--- src/rtl/edge_pipe_seq_if.sv ---
// Control/kernel bundle for the edge-detector frame sequencer.
// Optional macro PERF_CNT_EN adds the CNT_BITS parameter and the cyc_cnt signal.
// Signals: start/abort in, busy/done out, per-stage stg_rst_n/stg_run out,
//   stg_done in, cur_stg and src/dst/res_buf_sel out, cyc_cnt out (perf only).
// master = sequencer side, slave = controller/kernel side.
interface edge_pipe_seq_if #(
    parameter int NUM_STG  = 4,
    parameter int STG_BITS = 2
`ifdef PERF_CNT_EN
    ,
    parameter int CNT_BITS = 32
`endif
);
    logic                start;
    logic                abort;
    logic                busy;
    logic                done;
    logic [NUM_STG-1:0]  stg_rst_n;
    logic [NUM_STG-1:0]  stg_run;
    logic [NUM_STG-1:0]  stg_done;
    logic [STG_BITS-1:0] cur_stg;
    logic                src_buf_sel;
    logic                dst_buf_sel;
    logic                res_buf_sel;
`ifdef PERF_CNT_EN
    logic [CNT_BITS-1:0] cyc_cnt;
`endif

    modport master (
        input  start, abort, stg_done,
        output busy, done, stg_rst_n, stg_run, cur_stg,
        output src_buf_sel, dst_buf_sel, res_buf_sel
`ifdef PERF_CNT_EN
        ,
        output cyc_cnt
`endif
    );

    modport slave (
        output start, abort, stg_done,
        input  busy, done, stg_rst_n, stg_run, cur_stg,
        input  src_buf_sel, dst_buf_sel, res_buf_sel
`ifdef PERF_CNT_EN
        ,
        input  cyc_cnt
`endif
    );
endinterface

--- src/rtl/edge_pipe_seq.sv ---
// Frame-level sequencer: runs NUM_STG kernels in order, clear then run each,
// ping-ponging frame buffers. Optional macro PERF_CNT_EN adds cyc_cnt.
// Ports: clk, rst_n (sync, active low), ctl (edge_pipe_seq_if.master):
//   start/abort/stg_done in; busy/done/stg_rst_n/stg_run/cur_stg,
//   src/dst/res_buf_sel and (perf) cyc_cnt out.
module edge_pipe_seq #(
    parameter int NUM_STG  = 4,
    parameter int STG_BITS = 2
`ifdef PERF_CNT_EN
    ,
    parameter int CNT_BITS = 32
`endif
) (
    input  logic             clk,
    input  logic             rst_n,
    edge_pipe_seq_if.master  ctl
);
    typedef enum logic [1:0] {
        S_IDLE,
        S_CLR,
        S_RUN,
        S_FIN
    } state_t;

    localparam logic [STG_BITS-1:0] LAST = STG_BITS'(NUM_STG - 1);

    state_t              r_state;
    logic [STG_BITS-1:0] r_stg;
    logic                r_busy;
    logic                r_done;
    logic [NUM_STG-1:0]  r_run;
    logic [NUM_STG-1:0]  r_rst_n;

    logic [STG_BITS-1:0] w_nxt_stg;
    logic [NUM_STG-1:0]  w_oh;
    logic [NUM_STG-1:0]  w_nxt_oh;
    logic                w_go;
    logic                w_stg_end;
    logic                w_fin_go;

    assign w_nxt_stg = r_stg + STG_BITS'(1);
    assign w_oh      = NUM_STG'(1) << r_stg;
    assign w_nxt_oh  = NUM_STG'(1) << w_nxt_stg;
    assign w_go      = (r_state == S_IDLE) && ctl.start && !ctl.abort;
    // r_run is one-hot on the active stage, so this masks out idle stages
    assign w_stg_end = (r_state == S_RUN) && !ctl.abort
                       && |(ctl.stg_done & r_run);
    assign w_fin_go  = w_stg_end && (r_stg == LAST);

    always_ff @(posedge clk) begin
        if (!rst_n) begin
            r_state <= S_IDLE;
            r_stg   <= '0;
            r_busy  <= 1'b0;
            r_done  <= 1'b0;
            r_run   <= '0;
            r_rst_n <= '1;
        end else begin
            r_done <= 1'b0;
            unique case (r_state)
                S_IDLE: begin
                    if (w_go) begin
                        r_state <= S_CLR;
                        r_stg   <= '0;
                        r_busy  <= 1'b1;
                        r_rst_n <= ~(NUM_STG'(1));
                    end
                end
                S_CLR: begin
                    r_rst_n <= '1;
                    if (ctl.abort) begin
                        r_state <= S_IDLE;
                        r_stg   <= '0;
                        r_busy  <= 1'b0;
                        r_run   <= '0;
                    end else begin
                        r_state <= S_RUN;
                        r_run   <= w_oh;
                    end
                end
                S_RUN: begin
                    if (ctl.abort) begin
                        r_state <= S_IDLE;
                        r_stg   <= '0;
                        r_busy  <= 1'b0;
                        r_run   <= '0;
                    end else if (w_stg_end) begin
                        r_run <= '0;
                        if (w_fin_go) begin
                            r_state <= S_FIN;
                            r_stg   <= '0;
                            r_busy  <= 1'b0;
                            r_done  <= 1'b1;
                        end else begin
                            r_state <= S_CLR;
                            r_stg   <= w_nxt_stg;
                            r_rst_n <= ~w_nxt_oh;
                        end
                    end
                end
                S_FIN: begin
                    r_state <= S_IDLE;
                end
                default: begin
                    r_state <= S_IDLE;
                end
            endcase
        end
    end

    assign ctl.busy        = r_busy;
    assign ctl.done        = r_done;
    assign ctl.stg_run     = r_run;
    assign ctl.stg_rst_n   = r_rst_n;
    assign ctl.cur_stg     = r_stg;
    assign ctl.src_buf_sel = r_stg[0];
    assign ctl.dst_buf_sel = ~r_stg[0];
    assign ctl.res_buf_sel = (NUM_STG % 2) == 1;

`ifdef PERF_CNT_EN
    logic [CNT_BITS-1:0] r_cnt;
    logic [CNT_BITS-1:0] r_cyc;
    logic [CNT_BITS-1:0] w_cnt_nxt;

    // saturating increment; also the value latched on the final busy edge
    assign w_cnt_nxt = (&r_cnt) ? r_cnt : r_cnt + CNT_BITS'(1);

    always_ff @(posedge clk) begin
        if (!rst_n) begin
            r_cnt <= '0;
            r_cyc <= '0;
        end else begin
            if (w_go) begin
                r_cnt <= '0;
            end else if (r_busy) begin
                r_cnt <= w_cnt_nxt;
            end
            if (w_fin_go) begin
                r_cyc <= w_cnt_nxt;
            end
        end
    end

    assign ctl.cyc_cnt = r_cyc;
`endif
endmodule

--- src/flat_wrapper.sv ---
// flat-port wrapper written by rule: the top's interface ports become plain ports
module edge_pipe_seq_flat 
#(
    parameter int NUM_STG  = 4,
    parameter int STG_BITS = 2

)
  (clk, rst_n, ctl_start, ctl_abort, ctl_stg_done, ctl_busy, ctl_done, ctl_stg_rst_n, ctl_stg_run, ctl_cur_stg, ctl_src_buf_sel, ctl_dst_buf_sel, ctl_res_buf_sel);
  edge_pipe_seq_if #(.NUM_STG(NUM_STG), .STG_BITS(STG_BITS)) ctl_i ();
  input  logic clk;
  input  logic rst_n;
  input wire logic [$bits(ctl_i.start)-1:0] ctl_start;
  input wire logic [$bits(ctl_i.abort)-1:0] ctl_abort;
  input wire logic [$bits(ctl_i.stg_done)-1:0] ctl_stg_done;
  output wire logic [$bits(ctl_i.busy)-1:0] ctl_busy;
  output wire logic [$bits(ctl_i.done)-1:0] ctl_done;
  output wire logic [$bits(ctl_i.stg_rst_n)-1:0] ctl_stg_rst_n;
  output wire logic [$bits(ctl_i.stg_run)-1:0] ctl_stg_run;
  output wire logic [$bits(ctl_i.cur_stg)-1:0] ctl_cur_stg;
  output wire logic [$bits(ctl_i.src_buf_sel)-1:0] ctl_src_buf_sel;
  output wire logic [$bits(ctl_i.dst_buf_sel)-1:0] ctl_dst_buf_sel;
  output wire logic [$bits(ctl_i.res_buf_sel)-1:0] ctl_res_buf_sel;
  assign ctl_i.start = ctl_start;
  assign ctl_i.abort = ctl_abort;
  assign ctl_i.stg_done = ctl_stg_done;
  assign ctl_busy = ctl_i.busy;
  assign ctl_done = ctl_i.done;
  assign ctl_stg_rst_n = ctl_i.stg_rst_n;
  assign ctl_stg_run = ctl_i.stg_run;
  assign ctl_cur_stg = ctl_i.cur_stg;
  assign ctl_src_buf_sel = ctl_i.src_buf_sel;
  assign ctl_dst_buf_sel = ctl_i.dst_buf_sel;
  assign ctl_res_buf_sel = ctl_i.res_buf_sel;
  edge_pipe_seq #(.NUM_STG(NUM_STG), .STG_BITS(STG_BITS)) u_core (.clk(clk), .rst_n(rst_n), .ctl(ctl_i));
endmodule
--- config.mk ---
export PLATFORM = asap7
export DESIGN_NAME = edge_pipe_seq_flat
export DESIGN_NICKNAME = d
export VERILOG_FILES = /design/src/rtl/edge_pipe_seq_if.sv /design/src/rtl/edge_pipe_seq.sv /design/src/flat_wrapper.sv
export SDC_FILE = /design/constraint.sdc
export NUM_CORES = 1
export LEC_CHECK = 0
export ABC_AREA = 1
export BUFFER_PORTS_ARGS = -buffer_cell BUFx4_ASAP7_75t_R
export CORE_ASPECT_RATIO = 0.6
export CORE_UTILIZATION = 30
export CORNER = TC
export DETAILED_ROUTE_END_ITERATION = 7
export GPL_ROUTABILITY_DRIVEN = 1
export PLACE_DENSITY = 0.62
export SETUP_SLACK_MARGIN = 2.0
export SLEW_MARGIN = 40
export SYNTH_ARGS = -nofsm -noshare
export SYNTH_HDL_FRONTEND = slang
export SYNTH_SLANG_ARGS = --single-unit
--- constraint.sdc ---
# times in ps, capacitances in fF
create_clock -name clk -period 230 [get_ports clk]
set_input_delay 11.5 -clock clk [delete_from_list [all_inputs] [get_ports clk]]
set_output_delay 11.5 -clock clk [all_outputs]
set_load 3 [all_outputs]
Word level (Yosys, flattened, before mapping)
Index checks and enable logic that the tools add are counted.
W data, S select, Z words.

word-level totals
  input port bits = 8
  word-level logic and storage cells = 70
  output and inout bits = 15
  bits in registers = 14

cells by class
  shifts and indexed selects = 2
  $add $sub $neg = 1
  reductions and logical operators = 16
  eq/ne operators = 11
  mux-type cells = 28
  bitwise logic cells = 6

operators with widths
  cell                   number
  $mux W4                7
  $mux W2                10
  $pmux W4 S3            1
  $reduce_and A5 Y1      2
  $pmux W2 S4            1
  $pmux W4 S2            1
  $reduce_or A4 Y1       2
  $shl A1 B2 Y4 const A  2
  $eq A2 B2 Y1 const B   3
  $mux W1                6
  $ne A2 B2 Y1 const B   3
  $ne A3 B2 Y1 const B   2
  $pmux W2 S3            1
  $logic_and A1 B1 Y1    5
  $and A4 B4 Y4          1
  $ne A2 B1 Y1 const B   2
  $not A1 Y1             4
  $not A4 Y4             1
  $reduce_and A2 Y1      2
  $reduce_and A4 Y1      1
  $pmux W1 S3            1
  $reduce_bool A3 Y1     1
  $add A2 B1 Y2 const B  1
  $eq A2 B1 Y1 const B   1
  3 further kinds        3

Logic depth before layout (Yosys ltp)
  word-level depth = 8
  gate-level depth with buffers = 9
  depth with buffers taken out = 9

Least setup slack after synthesis
Ideal clock, no wire load.

  path type = register -> register
  start point = reg u_core.r_state[1]
  end point = reg u_core.r_rst_n[0], in the netlist u_core.ctl.stg_rst_n[0]
  library setup time = 20.3 ps
  clock period less this slack = 249.0 ps
  path buffers = 0
  data required time = 209.7 ps
  arrival time = 228.8 ps
  cell stages (with the launch flop) = 9
  path slack = -19.0 ps
  cell sequence = DFFHQNx1 -> INVx1 -> NOR2x1 -> NOR2x1 -> AND2x2 -> AOI21x1 -> AND2x4 -> NAND2x1 -> NAND2x2

between the ends
  longest elaborated chain between the ends = 6

ends and longest elaborated chain
  element                      line                                      RTL
  start: declaration           edge_pipe_seq.sv:27                       state_t r_state;
  start signal: assignment     edge_pipe_seq.sv:52                       r_state <= S_IDLE;
  start signal: assignment     edge_pipe_seq.sv:63                       r_state <= S_CLR;
  start signal: assignment     edge_pipe_seq.sv:72                       r_state <= S_IDLE;
  $eq A2 B2 Y1                 edge_pipe_seq.sv:46, edge_pipe_seq.sv:60
  $logic_and A1 B1 Y1          edge_pipe_seq.sv:46                       assign w_stg_end = (r_state == S_RUN) && !ctl.abort
  $logic_and A1 B1 Y1          edge_pipe_seq.sv:47                       && |(ctl.stg_done & r_run);
  $logic_and A1 B1 Y1          edge_pipe_seq.sv:48                       assign w_fin_go = w_stg_end && (r_stg == LAST);
  $ne A2 B2 Y1 (no line)       --
  $reduce_and A5 Y1 (no line)  --
  end signal: assignment       edge_pipe_seq.sv:66                       r_rst_n <= ~(NUM_STG'(1));
  end signal: assignment       edge_pipe_seq.sv:97                       r_rst_n <= ~w_nxt_oh;
  end: declaration             edge_pipe_seq.sv:32                       logic [NUM_STG-1:0] r_rst_n;

Parallel ways exist; a longest one is shown, timed or not.
A chain may end at the register's enable or synchronous reset.

Worst setup path in the final report
  start point = reg u_core.r_state[0]
  end point = reg u_core.r_stg[1], in the netlist u_core.ctl.cur_stg[1]

between the ends
  longest elaborated chain between the ends = 8

ends and longest elaborated chain
  element                 line                                      RTL
  $eq A2 B2 Y1            edge_pipe_seq.sv:46, edge_pipe_seq.sv:60
  $logic_and A1 B1 Y1     edge_pipe_seq.sv:46
  $logic_and A1 B1 Y1     edge_pipe_seq.sv:47
  $logic_and A1 B1 Y1     edge_pipe_seq.sv:48
  $mux W2                 edge_pipe_seq.sv:89                       if (w_fin_go) begin
  $mux W2                 edge_pipe_seq.sv:87                       end else if (w_stg_end) begin
  $mux W2                 edge_pipe_seq.sv:82                       if (ctl.abort) begin
  $pmux W2 S3             edge_pipe_seq.sv:60                       unique case (r_state)
  end signal: assignment  edge_pipe_seq.sv:96                       r_stg <= w_nxt_stg;
  end: declaration        edge_pipe_seq.sv:28                       logic [STG_BITS-1:0] r_stg;

Parallel ways exist; a longest one is shown, timed or not. The select of a mux whose other input is x is not followed.

==> metrics.md <==
| Metric | Value |
|---|---|
| Via density | `5.37` |
| Slew @ Worst Pin | `77.8 ps` |
| RSZ-0062 raised after global routing | `true` |
| Clock insertion delay at the later pin of the skew report | `44 ps` |
| M4 wire len | `22 um` |
| Critical Path AT | `275 ps` |
| Endpoint type of the worst setup path | `flop` |
| Post-synthesis sequential area ratio | `31.5%` |
| Syn nets | `121` |
| Hpwl dp | `216 um` |
| Die X | `10.5 um` |
| Count of pins over their slew limit | `0` |
| P_int | `126 uW` |
| Total wire length | `266 um` |
| Clock transition at path regs | `28 ps` |
| Status | `finished with violations` |
| ANT cells | `0` |
| CTS root buffer | `BUFx2` |
| CTS buffer count | `3` |
| Clk buf depth | `2` |
| M3 wire len | `121 um` |
| Worst Hold Class | `in -> reg` |
| First-pass GRT wire length | `437 um` |
| Compound-Gate Fraction of Synth Area | `23.2%` |
| Core Region | `40.9 um2` |
| Psw | `62.3 uW` |
| Max Cap Violations | `0` |
| Pwr Density | `10300 mW/mm2` |
| Buffers added on ports | `21` |
| Startpoint Class | `flop` |
| GRT Util Overall | `4.61%` |
| Lkg Pwr | `19.1 nW` |
| CTS tree | `done` |
| WP data required | `259 ps` |
| Tot Pwr | `188 uW` |
| Reg area | `4.10 um2` |
| DR iter-0 viols | `10` |
| Area grow syn2layout | `40.4%` |
| Largest family of logic cells by synthesized area | `simple AND/OR/NAND/NOR gates` |
| Distinct cells, synth | `22` |
| Ys Warns | `1` |
| Final Hold Vio Count | `0` |
| Hold WS | `6.37 ps` |
| Multi-input gate area in the final layout | `7.64 um2` |
| DIE AREA | `74.3 um2` |
| Maximum VDD drop | `0.00262 V` |
| Clock sink total | `14` |
| Fin Clk Skew | `4.93 ps` |
| Largest net degree at the start of global routing | `9` |
| Clk pwr share | `22.1%` |
| Comb pwr share | `34.5%` |
| CP max FO | `5` |
| Period utilization | `107%` |
| Share of layout cells above drive strength 1 | `43.9%` |
| Depth of the CTS H-tree | `1` |
| Net Sw Frac | `33.1%` |
| Endpoints failing setup | `8` |
| Wire length on M2 | `111 um` |
| Placer Congestion | `0.538` |
| Initial Util | `31.6%` |
| Final worst path period need | `245 ps` |
| Xor/xnor share of the synthesized area | `0%` |
| Cell count after synthesis | `113` |
| Num ports | `23` |
| Setup Crit Path Kind | `reg -> reg` |
| Post-synthesis simple-gate area fraction | `34.8%` |
| Die height | `7.09 um` |
| Highest clock rate | `4080 MHz` |
| Fin nets | `164` |
| DR WL/cell | `1.39 um` |
| Register bit total from synthesis | `14` |
| Post-DRT Antenna Nets | `0` |
| Post-Syn Area | `12.9 um2` |
| Vias in the first global route | `1004` |
| Rows | `18` |
| DR pass1 iterations | `4` |
| Final worst-path setup slack | `-15.3 ps` |
| Final core occ | `44.4%` |
| DRC Markers | `0` |
| Rel. slew slack | `75.7%` |
| Via count | `1025` |
| Adder-cell share of the synthesized area | `0%` |
| Failing checks | `negative setup slack` |
| Fillcell total | `224` |
| Post-Place Worst Slack | `-18.4 ps` |
| Syn_area_per_cell | `0.115 um2` |
| Flop pwr share | `43.4%` |
| Grt ovf | `0` |
synth_stat cells:
cell | instances | area [um2]
AOI22x1 | 1 | 0.146
AO21x1 | 7 | 0.612
TIELOx1 | 1 | 0.0437
NAND2x2 | 7 | 1.02
BUFx2 | 3 | 0.219
NAND2x1 | 14 | 1.22
OAI21x1 | 3 | 0.350
NOR2x2 | 1 | 0.146
INVx1 | 19 | 0.831
AND2x2 | 2 | 0.175
INVx4 | 1 | 0.0875
AND2x4 | 1 | 0.146
INVx2 | 3 | 0.175
AOI21x1 | 15 | 1.75
AND3x1 | 3 | 0.262
OR3x1 | 7 | 0.612
OR4x2 | 1 | 0.117
OAI22x1 | 1 | 0.146
NOR2x1 | 6 | 0.525
DFFHQNx1 | 14 | 4.08
AND4x1 | 1 | 0.102
OR2x2 | 2 | 0.175
metal layers:
layer / track usage, % / vias up / part of all wire, %
M7: 0 / - / 0
M6: 0 / 0 / 0
M5: 1.76 / 0 / 4.5
M4: 1.96 / 17 / 8.3
M3: 8.50 / 45 / 45
M2: 10.4 / 526 / 42
M1: - / 437 / -
stage by stage:
stage	TNS (ps)	cell area (um2)	cells
floorplan	-76.9	13.0	113
global placement	-63.3	17.1	180
detailed placement	-94.9	17.1	180
CTS	-73.3	17.8	188
global route	-160	18.2	191
finish	-95.6	18.2	191
state kept, by name, indices dropped and copies added (netlist names):
register,flops
u_core.ctl.stg_rst_n,4
u_core.ctl.done,1
u_core.ctl.stg_run,4
u_core.ctl.cur_stg,2
u_core.ctl.busy,1
u_core.r_state,2
repair_timing:
| action | CTS | global route |
|---|---|---|
| setup buffers | 3 | 3 |
| pin swaps | 3 | 7 |
| resized for setup | 1 | 3 |
| hold endpoints to repair | 1 | 0 |
| setup endpoints to repair | 11 | 12 |
| hold buffers | 1 | 0 |
worst max-delay path, cell delays in order, from the launching register on:
cell and delay [ps]:
DFFHQNx1 76, INVx4 14, NOR2x2 18, NOR2x1 18, BUFx3 23, AOI21x1 14, OAI21x1 24, OR2x2 31
AOI21x1 11
final timing paths:
kind / start / endpoint / slack (ps) / depth (start not counted)
max: u_core.r_state[0] / u_core.ctl.cur_stg[1] / -15 / 8
min: rst_n / u_core.r_state[0] / 6 / 3
max reg2reg: u_core.r_state[0] / u_core.ctl.cur_stg[1] / -15 / 8
min reg2reg: u_core.ctl.busy / u_core.ctl.busy / 66 / 3
power groups by stage:
stage | sequential [mW] | clock, mW | combinational [mW]
4_1_cts | 0.0816 | 0.0421 | 0.0638
2_1_floorplan | 0.0846 | 0 | 0.0428
3_5_place_dp | 0.0847 | 0 | 0.0614
3_3_place_gp | 0.0845 | 0 | 0.0607
6_report | 0.0816 | 0.0416 | 0.0649
5_1_grt | 0.0818 | 0.0450 | 0.0673
cell families after synthesis:
group,count (synthesis)
DFF,14
buffers and inverters,26
AOI/OAI and AO/OA,27
and+or+nand+nor,45
other,1
cell type report:
cell class / instances / area share (%)
Inverter: 23 / 6.17
Timing Repair Buffer: 41 / 21.7
Tie cell: 1 / 0.241
Multi-Input combinational cell: 72 / 42.0
Clock buffer: 4 / 1.60
Sequential cell: 14 / 22.5
Tap cell: 36 / 5.77
layout by cell type, fill, tap and decap left out:
cell type	Yosys	layout
OR2x2	2	2
AOI21x1	15	15
AND3x1	3	2
BUFx6f	0	1
BUFx4	0	21
OAI22x1	1	1
INVx2	3	5
BUFx3	0	18
OR3x2	0	1
OR3x1	7	6
AND2x2	2	2
OAI21x1	3	3
DFFHQNx2	0	1
BUFx2	3	5
NOR2x1	6	6
TIELOx1	1	1
AND4x1	1	1
NAND2x1	14	14
INVx1	19	17
AND2x4	1	1
NAND2x2	7	7
INVx4	1	1
AO21x1	7	7
DFFHQNx1	14	13
OR4x2	1	1
NOR2x2	1	1
AND3x4	0	1
AOI22x1	1	1
Note: power is estimated with default switching activity, not from simulation.
